File: config.mk
export PLATFORM = ihp-sg13g2
export DESIGN_NAME = axi_stream_strip_header
export DESIGN_NICKNAME = d
export VERILOG_FILES = /design/src/rtl/axi_stream_pkg.sv /design/src/rtl/axi_stream_byte_merge.sv /design/src/rtl/axi_stream_strip_header.sv
export SDC_FILE = /design/constraint.sdc
export NUM_CORES = 1
export LEC_CHECK = 0
export BUFFER_PORTS_ARGS = -buffer_cell sg13g2_buf_2
export CORE_MARGIN = 20
export CORE_UTILIZATION = 45
export CTS_CLUSTER_SIZE = 5
export DETAILED_ROUTE_END_ITERATION = 10
export HOLD_SLACK_MARGIN = 0.12
export PLACE_DENSITY_LB_ADDON = 0.15
export RECOVER_POWER = 25
export SLEW_MARGIN = 0
export SYNTH_ARGS = -nofsm -noshare
export SYNTH_HDL_FRONTEND = slang
export SYNTH_SLANG_ARGS = --single-unit
export TNS_END_PERCENT = 5
File: constraint.sdc
create_clock -name clk -period 1.65 [get_ports clk]
set_input_delay 0.165 -clock clk [delete_from_list [all_inputs] [get_ports clk]]
set_output_delay 0.165 -clock clk [all_outputs]
set_load 0.005 [all_outputs]
File: src/rtl/axi_stream_pkg.sv
// Shared definitions for the AXI-Stream header insert/strip blocks:
// FSM state encoding plus keep-mask helpers usable at any lane count.
package axi_stream_pkg;

    // Upper bound on byte lanes the helper functions handle.
    localparam int MAX_LANES = 64;

    typedef enum logic [1:0] {
        ST_IDLE   = 2'd0,
        ST_FIRST  = 2'd1,
        ST_STREAM = 2'd2,
        ST_FLUSH  = 2'd3
    } strip_state_t;

    // MSB-contiguous mask of n ones within a lanes-wide keep field.
    function automatic logic [MAX_LANES-1:0] keep_from_count(input int n, input int lanes);
        logic [MAX_LANES-1:0] mask;
        mask = '0;
        for (int i = 0; i < MAX_LANES; i++) begin
            if ((i < lanes) && (i >= lanes - n)) begin
                mask[i] = 1'b1;
            end
        end
        return mask;
    endfunction

    // Number of asserted lanes in a keep field.
    function automatic int popcount_keep(input logic [MAX_LANES-1:0] keep);
        int count;
        count = 0;
        for (int i = 0; i < MAX_LANES; i++) begin
            if (keep[i]) begin
                count = count + 1;
            end
        end
        return count;
    endfunction

endpackage

File: src/rtl/axi_stream_byte_merge.sv
// Combinational re-alignment: a left-aligned residual followed by the head of
// the next word, trimmed to total_bytes lanes with unused lanes forced to 0.
module axi_stream_byte_merge
    import axi_stream_pkg::*;
#(
    parameter int DATA_WD      = 32,
    parameter int DATA_BYTE_WD = DATA_WD / 8,
    parameter int CNT_WD       = $clog2(DATA_BYTE_WD) + 1
) (
    input  logic [DATA_WD-1:0]      resid_data,
    input  logic [CNT_WD-1:0]       resid_bytes,
    input  logic [DATA_WD-1:0]      head_data,
    input  logic [CNT_WD-1:0]       total_bytes,
    output logic [DATA_WD-1:0]      merged_data,
    output logic [DATA_BYTE_WD-1:0] merged_keep
);

    logic [DATA_WD-1:0] combined;

    // Slide the head below the residual bytes, then zero every lane past the valid count.
    always_comb begin
        combined    = resid_data | (head_data >> {resid_bytes, 3'b000});
        merged_keep = DATA_BYTE_WD'(keep_from_count(int'(total_bytes), DATA_BYTE_WD));
        merged_data = '0;
        for (int i = 0; i < DATA_BYTE_WD; i++) begin
            if (merged_keep[i]) begin
                merged_data[8*i +: 8] = combined[8*i +: 8];
            end
        end
    end

endmodule

File: src/rtl/axi_stream_strip_header.sv
// Removes a per-packet number of leading bytes (from a side-channel token)
// and re-packs the remaining payload into full MSB-first beats.
module axi_stream_strip_header
    import axi_stream_pkg::*;
#(
    parameter int DATA_WD      = 32,
    parameter int DATA_BYTE_WD = DATA_WD / 8,
    parameter int BYTE_CNT_WD  = $clog2(DATA_BYTE_WD)
) (
    input  logic                    clk,
    input  logic                    rst,
    input  logic                    valid_in,
    input  logic [DATA_WD-1:0]      data_in,
    input  logic [DATA_BYTE_WD-1:0] keep_in,
    input  logic                    last_in,
    output logic                    ready_in,
    input  logic                    valid_strip,
    input  logic [BYTE_CNT_WD-1:0]  strip_cnt,
    output logic                    ready_strip,
    output logic                    valid_out,
    output logic [DATA_WD-1:0]      data_out,
    output logic [DATA_BYTE_WD-1:0] keep_out,
    output logic                    last_out,
    input  logic                    ready_out,
    output logic                    drop_pkt
);

    // One extra bit so a strip length of a full word (S = W) is representable.
    localparam int CNT_WD = BYTE_CNT_WD + 1;
    typedef logic [CNT_WD-1:0] cnt_t;

    strip_state_t       state;
    cnt_t               strip_bytes;
    cnt_t               flush_bytes;
    logic [DATA_WD-1:0] resid_data;

    logic               out_free;
    logic               in_hs;
    cnt_t               in_bytes;
    cnt_t               keep_bytes;
    logic               short_tail;
    logic [DATA_WD-1:0] shifted_in;

    logic [DATA_WD-1:0]      m_resid;
    cnt_t                    m_resid_bytes;
    logic [DATA_WD-1:0]      m_head;
    cnt_t                    m_total;
    logic [DATA_WD-1:0]      merged_data;
    logic [DATA_BYTE_WD-1:0] merged_keep;

    assign out_free    = !valid_out || ready_out;
    assign ready_strip = (state == ST_IDLE) && !rst;
    assign ready_in    = ((state == ST_FIRST) || (state == ST_STREAM)) && out_free && !rst;
    assign in_hs       = valid_in && ready_in;
    assign in_bytes    = cnt_t'(popcount_keep(MAX_LANES'(keep_in)));
    assign keep_bytes  = cnt_t'(DATA_BYTE_WD) - strip_bytes;
    assign short_tail  = in_bytes <= strip_bytes;
    assign shifted_in  = data_in << {strip_bytes, 3'b000};

    // Choose what the merge unit combines for the beat this state could emit.
    always_comb begin
        m_resid       = resid_data;
        m_resid_bytes = keep_bytes;
        m_head        = data_in;
        m_total       = cnt_t'(DATA_BYTE_WD);
        case (state)
            ST_FIRST: begin
                m_resid = shifted_in;
                m_head  = '0;
                m_total = in_bytes - strip_bytes;
            end
            ST_STREAM: begin
                if (last_in && short_tail) begin
                    m_total = keep_bytes + in_bytes;
                end
            end
            ST_FLUSH: begin
                m_head  = '0;
                m_total = flush_bytes;
            end
            default: begin
            end
        endcase
    end

    axi_stream_byte_merge #(
        .DATA_WD      (DATA_WD),
        .DATA_BYTE_WD (DATA_BYTE_WD),
        .CNT_WD       (CNT_WD)
    ) u_merge (
        .resid_data  (m_resid),
        .resid_bytes (m_resid_bytes),
        .head_data   (m_head),
        .total_bytes (m_total),
        .merged_data (merged_data),
        .merged_keep (merged_keep)
    );

    // Packet FSM with the single-stage output register and drop pulse.
    always_ff @(posedge clk) begin
        if (rst) begin
            state       <= ST_IDLE;
            strip_bytes <= '0;
            flush_bytes <= '0;
            resid_data  <= '0;
            valid_out   <= 1'b0;
            data_out    <= '0;
            keep_out    <= '0;
            last_out    <= 1'b0;
            drop_pkt    <= 1'b0;
        end else begin
            drop_pkt <= 1'b0;
            if (out_free) begin
                valid_out <= 1'b0;
            end
            case (state)
                ST_IDLE: begin
                    if (valid_strip) begin
                        strip_bytes <= cnt_t'(strip_cnt) + cnt_t'(1);
                        state       <= ST_FIRST;
                    end
                end
                ST_FIRST: begin
                    if (in_hs) begin
                        resid_data <= shifted_in;
                        if (last_in) begin
                            if (short_tail) begin
                                drop_pkt <= 1'b1;
                            end else begin
                                valid_out <= 1'b1;
                                data_out  <= merged_data;
                                keep_out  <= merged_keep;
                                last_out  <= 1'b1;
                            end
                            state <= ST_IDLE;
                        end else begin
                            state <= ST_STREAM;
                        end
                    end
                end
                ST_STREAM: begin
                    if (in_hs) begin
                        resid_data <= shifted_in;
                        valid_out  <= 1'b1;
                        data_out   <= merged_data;
                        keep_out   <= merged_keep;
                        last_out   <= last_in && short_tail;
                        if (last_in) begin
                            if (short_tail) begin
                                state <= ST_IDLE;
                            end else begin
                                flush_bytes <= in_bytes - strip_bytes;
                                state       <= ST_FLUSH;
                            end
                        end
                    end
                end
                ST_FLUSH: begin
                    if (out_free) begin
                        valid_out <= 1'b1;
                        data_out  <= merged_data;
                        keep_out  <= merged_keep;
                        last_out  <= 1'b1;
                        state     <= ST_IDLE;
                    end
                end
                default: begin
                    state <= ST_IDLE;
                end
            endcase
        end
    end

endmodule

Yosys cells after proc, flatten, opt, wreduce, memory -nomap -nowiden
Index checks and enable logic that the tools add are counted.
W data, S select, Z words.

storage, ports and cells
  register bits after elaboration = 79
  bits in latches = 0
  RAM bits = 0
  bits in read-only memories = 0
  output and inout bits = 41
  memories = 0

cells by class
  add/sub/neg operators = 8
  multipliers = 0
  divide/modulo/power cells = 0
  magnitude comparators = 5
  eq/ne operators = 10
  shift operators = 2
  muxes and demuxes = 50
  bitwise logic cells = 5
  reduce and logical (&&, ||, !) cells = 19

operators with widths
  kind                   number
  $mux W32               7
  $pmux W32 S3           1
  $ge A3 B32 Y1 const A  2
  $ge A1 B32 Y1 const A  1
  $ge A2 B32 Y1 const A  1
  $mux W8                4
  $or A32 B32 Y32        1
  $shl A32 B6 Y32        1
  $shr A32 B6 Y32        1
  $mux W4                5
  $mux W1                17
  $mux W2                7
  $ne A2 B2 Y1 const B   7
  $mux W3                4
  $pmux W4 S3            1
  $pmux W3 S3            1
  $pmux W2 S4            1
  $add A3 B2 Y3 const B  2
  $pmux W1 S3            2
  $reduce_and A6 Y1      1
  $logic_and A1 B1 Y1    5
  $reduce_and A5 Y1      1
  $eq A2 B2 Y1 const B   2
  $not A1 Y1             4
  other kinds (16)       20

Depth between registers and ports, before layout
Gate-level depths: netlist of run 1.

  depth after elaboration = 19
  gate-level depth with buffers = 12
  depth with buffers taken out = 8

Cells and area by module
A second synthesis of run 1 with hierarchy kept.

unflattened totals
  cell total of the unflattened synthesis = 778
  area total of the unflattened synthesis = 11033.0 µm²

modules (own cells, without submodules)
  module                   times used  cells an instance  area an instance (µm²)  sequential area each (µm²)
  axi_stream_strip_header  1           646                9496.2                  3870.1
  axi_stream_byte_merge    1           132                1536.8                  0.0

Worst setup path before layout of run 1
OpenSTA, ideal clock, no wires.

  path kind = register to register
  from = reg strip_bytes[0]
  to = reg keep_out[3]
  setup time = 0.134 ns
  data arrival time = 1.486 ns
  setup slack = 0.030 ns
  stages on the path, launching flop included = 11
  period minus slack after synthesis = 1.620 ns
  cells stage by stage = dfrbpq_1 buf_8 or2_2 buf_8 xnor2_1 xor2_1 nand3_1 a21o_1 a21o_1 nor4_2 a21oi_1

on the way
  word-level cells in the longest chain between the ends = 11
  elaborated cells on any way between the ends = 18
  classes of those cells = add/sub (4); order compare (2); eq/ne (1); mux (9); reduce/logical (2)

ends and longest elaborated chain
  what                                                         RTL line                                                      RTL
  start: declaration                                           axi_stream_strip_header.sv:33                                 cnt_t strip_bytes;
  start signal: assignment                                     axi_stream_strip_header.sv:119                                strip_bytes <= cnt_t'(strip_cnt) + cnt_t'(1);
  $sub A3 B3 Y3 / $le A3 B3 Y1 (equally long branches)         axi_stream_strip_header.sv:56, axi_stream_strip_header.sv:57
  $add A3 B3 Y3 / $logic_and A1 B1 Y1 (equally long branches)  axi_stream_strip_header.sv:74, axi_stream_strip_header.sv:73
  $mux W3                                                      axi_stream_strip_header.sv:73                                 if (last_in && short_tail) begin
  $pmux W3 S3                                                  axi_stream_strip_header.sv:66                                 case (state)
  $sub A3 B3 Y4                                                axi_stream_pkg.sv:20                                          if ((i < lanes) && (i >= lanes - n)) begin
  $ge A3 B32 Y1                                                axi_stream_pkg.sv:20
  $mux W1                                                      axi_stream_pkg.sv:20
  $mux W4                                                      axi_stream_strip_header.sv:127                                if (short_tail) begin
  $mux W4                                                      axi_stream_strip_header.sv:126                                if (last_in) begin
  $mux W4                                                      axi_stream_strip_header.sv:124                                if (in_hs) begin
  $pmux W4 S3                                                  axi_stream_strip_header.sv:116                                case (state)
  end signal: assignment                                       axi_stream_strip_header.sv:132                                keep_out <= merged_keep;
  end signal: assignment                                       axi_stream_strip_header.sv:146                                keep_out <= merged_keep;
  end signal: assignment                                       axi_stream_strip_header.sv:162                                keep_out <= merged_keep;
  end: declaration                                             axi_stream_strip_header.sv:22                                 output logic [DATA_BYTE_WD-1:0] keep_out,

Parallel ways exist; a longest one is shown, timed or not. The select of a mux whose other input is x is not followed.
A chain may end at the register's enable or synchronous reset.

Final worst setup path of run 1
  from = reg strip_bytes[0]
  to = reg data_out[26]

on the way
  word-level cells in the longest chain between the ends = 12
  elaborated cells on any way between the ends = 23
  classes of those cells = add/sub (4); order compare (2); eq/ne (1); shift (2); mux (11); bitwise (1); reduce/logical (2)

ends and longest elaborated chain
  what                                                         RTL line                                                      RTL
  $sub A3 B3 Y3 / $le A3 B3 Y1 (equally long branches)         axi_stream_strip_header.sv:56, axi_stream_strip_header.sv:57
  $add A3 B3 Y3 / $logic_and A1 B1 Y1 (equally long branches)  axi_stream_strip_header.sv:74, axi_stream_strip_header.sv:73
  $mux W3                                                      axi_stream_strip_header.sv:73
  $pmux W3 S3                                                  axi_stream_strip_header.sv:66
  $sub A3 B3 Y4                                                axi_stream_pkg.sv:20
  $ge A3 B32 Y1                                                axi_stream_pkg.sv:20
  $mux W1                                                      axi_stream_pkg.sv:20
  $mux W8                                                      axi_stream_byte_merge.sv:26                                   if (merged_keep[i]) begin
  $mux W32                                                     axi_stream_strip_header.sv:127
  $mux W32                                                     axi_stream_strip_header.sv:126
  $mux W32                                                     axi_stream_strip_header.sv:124
  $pmux W32 S3                                                 axi_stream_strip_header.sv:116
  end signal: assignment                                       axi_stream_strip_header.sv:131                                data_out <= merged_data;
  end signal: assignment                                       axi_stream_strip_header.sv:145                                data_out <= merged_data;
  end signal: assignment                                       axi_stream_strip_header.sv:161                                data_out <= merged_data;
  end: declaration                                             axi_stream_strip_header.sv:21                                 output logic [DATA_WD-1:0] data_out,

Parallel ways exist; a longest one is shown, timed or not. The select of a mux whose other input is x is not followed.

==> qor.yml, run 1 <==
sta:
  worst_pin_slew_ns: 0.2787
  final.setup.worst_slack_ns: 0.02172
  period_minus_slack_ns: 1.628
  hold_viol: 0
  fin_crit_sh: 0.9868
  drv_fanout: 1
  skew_ns: 0.006688
  maxSlewHeadroom: 0.8889
  rsz0062_at_grt: "yes"
  whs_ns: 0.1422
  setup_violations: 0
  fmax_ghz: 0.6141
  slew_violations: 0
power:
  fin_total_pwr_mw: 6.020
  power.leakage_nw: 616.2
  irDropWorstVdd_mv: 14.49
  power.density_mw_per_mm2: 451.1
status:
  status: "complete, but fails checks"
  failed_checks: "fanout limit"
cells_and_area:
  area_growth_pct: 29.60
  fin_nets: 1093
  num_antenna_cells: 0
  layout.cells.non_filler: 1048
  fin_area_mm2: 0.01334
  layout-drive-gt1-share: 0.1345
  fillers: 1276
logic_synthesis:
  yosysTopAreaCell: "dfrbpq_1"
  ys_seq_area_frac: 0.3759
  synth.avg_cell_area_um2: 13.42
  yosys_register_bits: 79
  syn_inst: 767
  ys_warn_count: 1
  synth_area_leaders: "dfrbpq_1 38%, a21oi_1 7.9%, nand2_1 7.7%"
  netlist-cell-type-count: 33
  synth_top_area_frac: 0.3759
  syn_area_mm2: 0.01030
  yosys_most_used_dff: "dfrbpq_1"
critical_path:
  crit_fanout: 8
  r2r_end: "data_out[26]$_SDFFE_PP0P_"
  end_kind: "flop"
  worstSetupPathType: "reg -> reg"
  ff2ff_setup_slack_ns: 0.02
  cp.required_ns: 1.82
  r2r_start: "strip_bytes[0]$_SDFFE_PP0P_"
  crit_buf_inv: 3
  rr_worst_depth: 10
  cp_data_arrival_time_ns: 1.80
  max_stage_delay_ns: 0.23
  worst-path-stages: 10
  start_kind: "flop"
  crit_family: "simple AND/OR/NAND/NOR gates"
  crit_chain: "or2_2 > buf_1 > and4_1 > a21o_1 > nand3_1 > a21o_2 > nor4_2 > buf_2 > buf_8 > o21ai_1"
  slowest_stage: "dfrbpq_2"
floorplanning:
  rows: 39
  tap-cell-count: 0
  boundaryPins: 85
  die_area_mm2: 0.03658
  die_w_um: 191.3
  initial_core_util: 0.4634
  fp.dieH_um: 191.3
  core_mm2: 0.02222
cts:
  numCtsBuffers: 17
  clk_pin_slew_ns: 0.03
  clk_path_buf_depth: 2
  ctsHtreeMaxLevel: 4
  tritoncts: "built"
  insertion_delay_ns: 0.30
  cts.sinks: 79
  ctsRootBufferMaster: "buf_8"
hold_path:
  min_to: "data_out[13]$_SDFFE_PP0P_"
  min_path_type: "in -> reg"
  hold_depth: 3
  min_from: "rst"
routing:
  vias: 6404
  routed-wl-metal3_um: 13070
  wl_metal2_um: 13170
  drc: 0
  wl_per_cell_um: 26.60
  drt_iter0_markers: 560
  dr_wl_metal4_um: 1462
  viasPerCell: 6.111
  ant_nets: 0
  dr.pass1.iters: 5
  wirelength_um: 27880
global_routing:
  grt_max_degree: 17
  grt_usage: 0.1036
  grt.overflow.total: 0
  antenna_found_initial: 0
  grt_pass1_wl_um: 42910
  grt_pass1_vias: 6366
place:
  place_ws_ns: -0.1095
  dp.cells: 1012
  port_buffers: 84
  place_area_mm2: 0.01230
  dpl.hpwl_um: 22750
  place_congestion: 0.5408
job:
  max_cap_viol_count: 0
-- per-layer routing --
| layer | vias up | track usage | part of all wire |
|---|---|---|---|
| Metal1 | 3226 | - | - |
| Metal2 | 2905 | 0.2483 | 0.47 |
| Metal3 | 259 | 0.1741 | 0.47 |
| Metal4 | 14 | 0 | 0.052 |
| Metal5 | - | 0 | 0.0063 |
-- flip-flops by register name (all words and copies together), names as in the netlist --
signal and cells:
data_out 32, resid_data 32, keep_out 4, flush_bytes 3
strip_bytes 3, state 2, drop_pkt 1, last_out 1
valid_out 1
-- final cells by class --
class                      count  area [um^2]  share of cell area
clock inverter                 1        5.443           0.0004079
multi-input combinational    598         5759              0.4315
inverter                      17        96.16            0.007206
sequential                    79         3872              0.2901
clock buffer                  17        749.3             0.05615
timing repair buffer         257         2290              0.1716
tie                           79        573.4             0.04296
-- per-stage QoR --
step | setup TNS, ns | utilization
final | 0 | 0.6006
after global routing | -1.212 | 0.6006
after CTS | 0 | 0.5970
after detailed placement | -1.401 | 0.5537
after global placement | -0.1408 | 0.5537
after floorplan | 0 | -
-- tightest hold or removal path, cell delays in order --
cell and delay [ns]:
buf_2 0.09, or3_1 0.11, o21ai_1 0.05
-- cells in the mapped netlist (8+ instances only) --
library cell,instances
a21o_1,11
a21oi_1,90
a221oi_1,26
a22oi_1,16
and2_1,18
and3_1,10
buf_1,54
buf_2,13
dfrbpq_1,79
inv_1,17
mux2_1,25
nand2_1,109
nand2b_1,8
nand3_1,49
nand4_1,11
nor2_1,86
nor3_1,15
o21ai_1,70
or2_1,15
or3_1,10
-- what timing repair did --
item / CTS / global route
setup buffers: 1 / 5
hold buffers: 12 / 0
pin swaps: 3 / 14
endpoints found under the hold margin: 11 / 0
cloned: 0 / 0
resized for setup: 3 / 20
endpoints found under the setup margin: 29 / 54
-- logic make-up (layout without fill, tap and decap cells) --
logic type      Yosys count  after routing  share of synthesized area
compound gates          213            213                     0.2081
xor+xnor                  9              9                    0.01269
buf+inv                  89            292                    0.06908
flops                    79             79                     0.3759
mux                      25             25                    0.04406
other cells               1             79                  0.0007049
simple gates            351            351                     0.2895
-- layout by cell type, fill, tap and decap left out, types with 11 or more instances in the layout --
| cell | synthesis | routed |
|---|---|---|
| buf_1 | 54 | 138 |
| nor3_1 | 15 | 14 |
| mux2_1 | 25 | 25 |
| nand2_1 | 109 | 109 |
| inv_1 | 17 | 16 |
| a22oi_1 | 16 | 16 |
| o21ai_1 | 70 | 70 |
| tiehi | 1 | 79 |
| nand3_1 | 49 | 49 |
| buf_2 | 13 | 98 |
| dlygate4sd3_1 | 0 | 12 |
| a21oi_1 | 90 | 88 |
| or2_1 | 15 | 15 |
| nand4_1 | 11 | 11 |
| buf_16 | 0 | 16 |
| a221oi_1 | 26 | 26 |
| dfrbpq_1 | 79 | 78 |
| nor2_1 | 86 | 85 |
| and2_1 | 18 | 18 |
-- power by group --
| group | internal (mW) | switching (mW) | total (mW) |
|---|---|---|---|
| combinational | 0.482 | 0.706 | 1.19 |
| sequential | 2.70 | 0.0344 | 2.73 |
| clock | 1.45 | 0.646 | 2.10 |
-- worst max-delay path by stage --
stage | slack, ns | from | end
after detailed placement | -0.11 | keep_in[3] | data_out[26]$_SDFFE_PP0P_
final | 0.02 | strip_bytes[0]$_SDFFE_PP0P_ | data_out[26]$_SDFFE_PP0P_
after global routing | -0.11 | strip_bytes[0]$_SDFFE_PP0P_ | data_out[26]$_SDFFE_PP0P_
after floorplan | 0.03 | strip_bytes[0]$_SDFFE_PP0P_ | keep_out[3]$_SDFFE_PP0P_
after CTS | 0.005 | strip_bytes[0]$_SDFFE_PP0P_ | data_out[26]$_SDFFE_PP0P_
after global placement | -0.02 | keep_in[2] | data_out[24]$_SDFFE_PP0P_
(Power assumes the default switching activity.)
==> run 2, diff against run 1 <==
- CORE_ASPECT_RATIO: not set -> 1.75
- HOLD_SLACK_MARGIN: 0.12 -> not set
==> qor.yml, run 2 (same netlist as run 1, synthesis figures left out) <==
power:
  p_sw_mw: 1.365
  combinationalPowerShare: 0.189
  irDropWorstVdd_mv: 7.147
  pwr-share-clk: 0.354
  fin_total_pwr_mw: 5.964
  p_seq_frac: 0.457
  switching_share: 0.2289
  power.density_mw_per_mm2: 457.0
  internal-power_mw: 4.598
  power.leakage_nw: 637.7
job:
  max_cap_viol_count: 0
routing:
  ant_nets: 0
  wl_per_cell_um: 27.14
  wl_metal2_um: 14560
  wirelength_um: 27710
  drt_iter0_markers: 568
  dr.pass1.iters: 5
  routed-wl-metal3_um: 10770
  drc: 0
  dr_wl_metal4_um: 2383
  vias: 6424
  viasPerCell: 6.292
global_routing:
  grt_usage: 0.1019
  grt.overflow.total: 0
  grt_max_degree: 17
  grt_pass1_wl_um: 42160
  antenna_found_initial: 0
  grt_pass1_vias: 6133
critical_path:
  r2r_start: "strip_bytes[0]$_SDFFE_PP0P_"
  cp.required_ns: 1.82
  cp-startpoint: "strip_bytes[0]$_SDFFE_PP0P_"
  crit_fanout: 6
  crit_family: "simple AND/OR/NAND/NOR gates"
  crit_buf_inv: 4
  slowest_stage: "nor4_2"
  cp_data_arrival_time_ns: 1.85
  worstSetupPathType: "reg -> reg"
  end_kind: "flop"
  crit_chain: "buf_8 > nor2b_1 > a22oi_1 > a22oi_1 > buf_1 > buf_1 > nand3_1 > a221oi_1 > or4_1 > nor4_2 > buf_2 > o21ai_1"
  max_stage_delay_ns: 0.23
  start_kind: "flop"
cells_and_area:
  multi_input_area_mm2: 0.005728
  layout-drive-gt1-share: 0.1283
  num_antenna_cells: 0
  fin_nets: 1066
  final_cell_mix: "126 x buf_1, 109 x nand2_1, 91 x buf_2"
  top_regs: "data_out x32, resid_data x32, keep_out x4"
  fillers: 1314
  final_common_cell: "buf_1"
  seq_area_mm2: 0.003872
  area_growth_pct: 26.75
sta:
  rsz0062_at_grt: "yes"
  final.setup.worst_slack_ns: -0.02814
  drv_fanout: 1
  slew_violations: 0
  worst_pin_slew_ns: 0.3520
  skew_ns: 0.005906
  fmax_ghz: 0.5959
  period_minus_slack_ns: 1.678
  hold_viol: 0
  setup_violations: 8
  maxSlewHeadroom: 0.8596
  fin_crit_sh: 1.017
floorplanning:
  tap-cell-count: 0
  die_w_um: 154.3
  initial_core_util: 0.4605
  die_area_mm2: 0.03706
  boundaryPins: 85
  core_mm2: 0.02236
  rows: 52
  fp.dieH_um: 240.1
cts:
  clk_path_buf_depth: 2
  clk_pin_slew_ns: 0.03
  cts.sinks: 79
  ctsHoldBuffers: 0
  insertion_delay_ns: 0.30
  ctsHtreeMaxLevel: 4
  tritoncts: "built"
  ctsRootBufferMaster: "buf_8"
  numCtsBuffers: 17
place:
  place_congestion: 0.5432
  place_ws_ns: -0.1545
  dpl.hpwl_um: 23000
  port_buffers: 84
status:
  status: "complete, but fails checks"
  failed_checks: "fanout limit, setup timing"
hold_path:
  min_path_type: "in -> reg"
  min_from: "strip_cnt[1]"
==> run 2: cell count changes in the layout (fill, tap and decap cells not counted), sizes merged <==
| cell | before | now |
|---|---|---|
| dlygate4sd3 | 12 | 0 |
| buf | 262 | 247 |
==> run 2: per-layer routing <==
metal,share of wire,up-vias,global-route usage
Metal5,0,-,0
Metal4,0.086,0,0.008087
Metal3,0.39,278,0.1343
Metal2,0.53,2980,0.2839
Metal1,-,3166,-
==> run 2: layout make-up <==
class | instances | share of cell area
Multi-Input combinational cell | 598 | 0.4389
Clock buffer | 17 | 0.05742
Tie cell | 79 | 0.04393
Inverter | 17 | 0.007229
Timing Repair Buffer | 230 | 0.1554
Clock inverter | 1 | 0.0004171
Sequential cell | 79 | 0.2967
==> run 2: power by group through the flow <==
stage          Clock [mW]  Sequential (mW)  Combinational (mW)
2_1_floorplan           0             2.74               0.671
3_3_place_gp            0             2.75                1.08
3_5_place_dp            0             2.75                1.10
4_1_cts              2.14             2.73                1.12
5_1_grt              2.20             2.73                1.24
6_report             2.11             2.73                1.13
==> run 2: stage by stage <==
stage,util,hold slack (ns),setup TNS [ns],instances,instance area [um^2]
global route,0.5837,0.07569,-2.571,1021,13050
CTS,0.5840,0.05677,0,1021,13060
detailed placement,0.5482,0.2813,-2.809,1001,12260
floorplan,-,0.2729,0,845,10860
finish,0.5837,0.07091,-0.1302,1021,13050
global placement,0.5482,0.2774,-1.375,1001,12260
==> run 2: worst paths after layout <==
kind	to	depth (start not counted)	slack (ns)
max	data_out[30]$_SDFFE_PP0P_	12	-0.03
min reg2reg	data_out[8]$_SDFFE_PP0P_	2	0.28
min	strip_bytes[2]$_SDFFE_PP0P_	3	0.07
max reg2reg	data_out[30]$_SDFFE_PP0P_	12	-0.03
==> run 2: repair_timing <==
action | 4_1_cts | 5_1_grt
setup buffers | 2 | 0
setup endpoints to repair | 26 | 48
pin swaps | 7 | 5
gates resized for setup | 9 | 9
==> run 2: worst register-to-register path: cells and delay by family, from the launching register on <==
| family | cells | stage delay, ns |
|---|---|---|
| AND/OR/NAND/NOR | 4 | 0.57 |
| flip-flops | 1 | 0.20 |
| AO/OA/AOI/OAI | 4 | 0.37 |
| buffers and inverters | 4 | 0.42 |
==> run 3, diff against run 2 <==
- ABC_AREA: not set -> 1
==> qor.yml, run 3 <==
floorplanning:
  tap-cell-count: 0
  die_area_mm2: 0.03440
  rows: 49
  fp.dieH_um: 230.8
  core_mm2: 0.02009
  initial_core_util: 0.4660
  boundaryPins: 85
  die_w_um: 149.0
global_routing:
  grt_max_degree: 17
  grt_pass1_vias: 5595
  grt_pass1_wl_um: 37440
  antenna_found_initial: 0
  grt_usage: 0.09763
  grt.overflow.total: 0
critical_path:
  crit_family: "simple AND/OR/NAND/NOR gates"
  crit_chain: "buf_1 > nor2_2 > inv_2 > a221oi_1 > nand2_2 > inv_2 > a21oi_2 > nor3_2 > nor2b_2 > inv_2 > nor2_2 > buf_8 > o21ai_1 > a21oi_1"
  start_kind: "flop"
  cp_common_cell: "inv_2"
  worstSetupPathType: "reg -> reg"
  crit_buf_inv: 5
  cp_data_arrival_time_ns: 1.82
  rr_worst_depth: 14
  ff2ff_setup_slack_ns: 0.001
  max_stage_delay_ns: 0.21
  r2r_start: "state[0]$_SDFFE_PP0P_"
  slowest_stage: "dfrbpq_2"
  cp.required_ns: 1.82
  crit_fanout: 8
  end_kind: "flop"
  r2r_end: "data_out[0]$_SDFFE_PP0P_"
routing:
  wl_per_cell_um: 25.00
  wirelength_um: 25030
  drt_iter0_markers: 423
  dr.pass1.iters: 4
  ant_nets: 0
  vias: 5953
  viasPerCell: 5.947
  drc: 0
sta:
  period_minus_slack_ns: 1.649
  slew_violations: 0
  setup_violations: 0
  fmax_ghz: 0.6065
  fin_crit_sh: 0.9993
  maxSlewHeadroom: 0.8922
  drv_fanout: 1
  finalSetupTns_ns: 0
  rsz0062_at_grt: "yes"
  worst_pin_slew_ns: 0.2702
  whs_ns: 0.04305
  skew_ns: 0.007148
  hold_viol: 0
logic_synthesis:
  yosysTopAreaCell: "dfrbpq_1"
  synth_area_leaders: "dfrbpq_1 41%, nand2_1 13%, a21oi_1 11%"
  synth_top_area_frac: 0.4134
  netlist-cell-type-count: 27
  ys_warn_count: 1
  yosys_register_bits: 79
  syn_inst: 737
  yosys_most_used_dff: "dfrbpq_1"
  synth_commonest_cells: "171 x nand2_1, 112 x a21oi_1, 79 x dfrbpq_1, 79 x o21ai_1, 55 x inv_1"
  ys_seq_area_frac: 0.4134
  yosysMostFrequentCell: "nand2_1"
  synth.avg_cell_area_um2: 12.70
  syn_area_mm2: 0.009362
cells_and_area:
  layout.cells.non_filler: 1001
  final_cell_mix: "168 x nand2_1, 122 x buf_1, 107 x a21oi_1"
  fin_nets: 1046
  fin_area_mm2: 0.01236
  layout-drive-gt1-share: 0.1419
  num_antenna_cells: 0
  area_growth_pct: 32.02
  final_common_cell: "nand2_1"
  top_regs: "data_out x32, resid_data x32, keep_out x4"
  fillers: 1120
place:
  place_area_mm2: 0.01137
  dp.cells: 967
  place_congestion: 0.5396
  dpl.hpwl_um: 20590
  port_buffers: 84
cts:
  ctsRootBufferMaster: "buf_8"
  insertion_delay_ns: 0.30
  tritoncts: "built"
  ctsHtreeMaxLevel: 4
  cts.sinks: 79
  numCtsBuffers: 17
  clk_pin_slew_ns: 0.03
  clk_path_buf_depth: 2
power:
  irDropWorstVdd_mv: 12.88
  power.density_mw_per_mm2: 743.8
  power.leakage_nw: 545.6
status:
  status: "complete, but fails checks"
  failed_checks: "fanout limit"
hold_path:
  min_from: "strip_cnt[0]"
  min_to: "strip_bytes[0]$_SDFFE_PP0P_"
  min_path_type: "in -> reg"
  hold_depth: 2
job:
  max_cap_viol_count: 0
[run 3: cell count changes in the layout (fill, tap and decap cells not counted), moves of 18 or more]
cell / previous run / this run
nand2_1: 109 / 168
a221oi_1: 26 / 8
inv_1: 17 / 56
a21oi_1: 88 / 107
mux2_1: 25 / 0
nor2_1: 86 / 42
[run 3: where the power goes]
| group | internal [mW] | total [mW] | switching (mW) |
|---|---|---|---|
| sequential | 3.11 | 3.25 | 0.136 |
| combinational | 1.59 | 3.86 | 2.26 |
| clock | 1.45 | 2.09 | 0.640 |
[run 3: final cells by class]
class	count	area, um^2	share of cell area
Multi-Input combinational cell	545	4756	0.3848
Inverter	61	346.6	0.02804
Clock inverter	1	5.443	0.0004404
Clock buffer	17	749.3	0.06063
Sequential cell	79	3876	0.3136
Tie cell	79	573.4	0.04639
Timing Repair Buffer	219	2054	0.1662
[run 3: metal layers]
layer   wire, um  share of wire  track usage  up-vias
Metal1         -              -            -     2967
Metal4      2136          0.085     0.007573        4
Metal5        15        0.00060            0        -
Metal3     10120           0.40       0.1384      308
Metal2     12760           0.51       0.2576     2674
[run 3: timing repair]
action / CTS / global route
resized for setup: 6 / 28
hold buffers: 0 / 0
setup buffers: 6 / 12
pin swaps: 1 / 17
endpoints found under the setup margin: 45 / 49
gates cloned: 0 / 0
[run 3: logic make-up (layout without fill, tap and decap cells)]
kind of cell / count (synthesis) / count (layout) / synth area share
AND/OR/NAND/NOR: 322 / 322 / 0.2735
AO/OA/AOI/OAI: 218 / 218 / 0.2211
buffers and inverters: 112 / 298 / 0.08353
flip-flops: 79 / 79 / 0.4134
XOR/XNOR: 5 / 5 / 0.007752
other: 1 / 79 / 0.0007752
[run 3: how the worst max path moves through the flow]
| stage | startpoint | end | slack (ns) | depth (start not counted) |
|---|---|---|---|---|
| finish | state[0]$_SDFFE_PP0P_ | data_out[0]$_SDFFE_PP0P_ | 0.001 | 14 |
| floorplan | state[0]$_SDFFE_PP0P_ | data_out[17]$_SDFFE_PP0P_ | 0.11 | 16 |
| CTS | state[0]$_SDFFE_PP0P_ | data_out[8]$_SDFFE_PP0P_ | 0.008 | 15 |
| global placement | keep_in[1] | data_out[25]$_SDFFE_PP0P_ | -0.11 | 16 |
| global route | state[0]$_SDFFE_PP0P_ | data_out[8]$_SDFFE_PP0P_ | -0.12 | 15 |
| detailed placement | keep_in[1] | data_out[30]$_SDFFE_PP0P_ | -0.17 | 16 |
[run 3: metrics by stage]
step	total power, mW	worst slack, ns	utilization
after floorplan	5.235	0.1053	-
after global placement	6.785	-0.1087	0.5659
after detailed placement	6.831	-0.1700	0.5659
after CTS	8.992	0.008345	0.6069
after global routing	9.689	-0.1192	0.6151
final	9.193	0.001226	0.6151
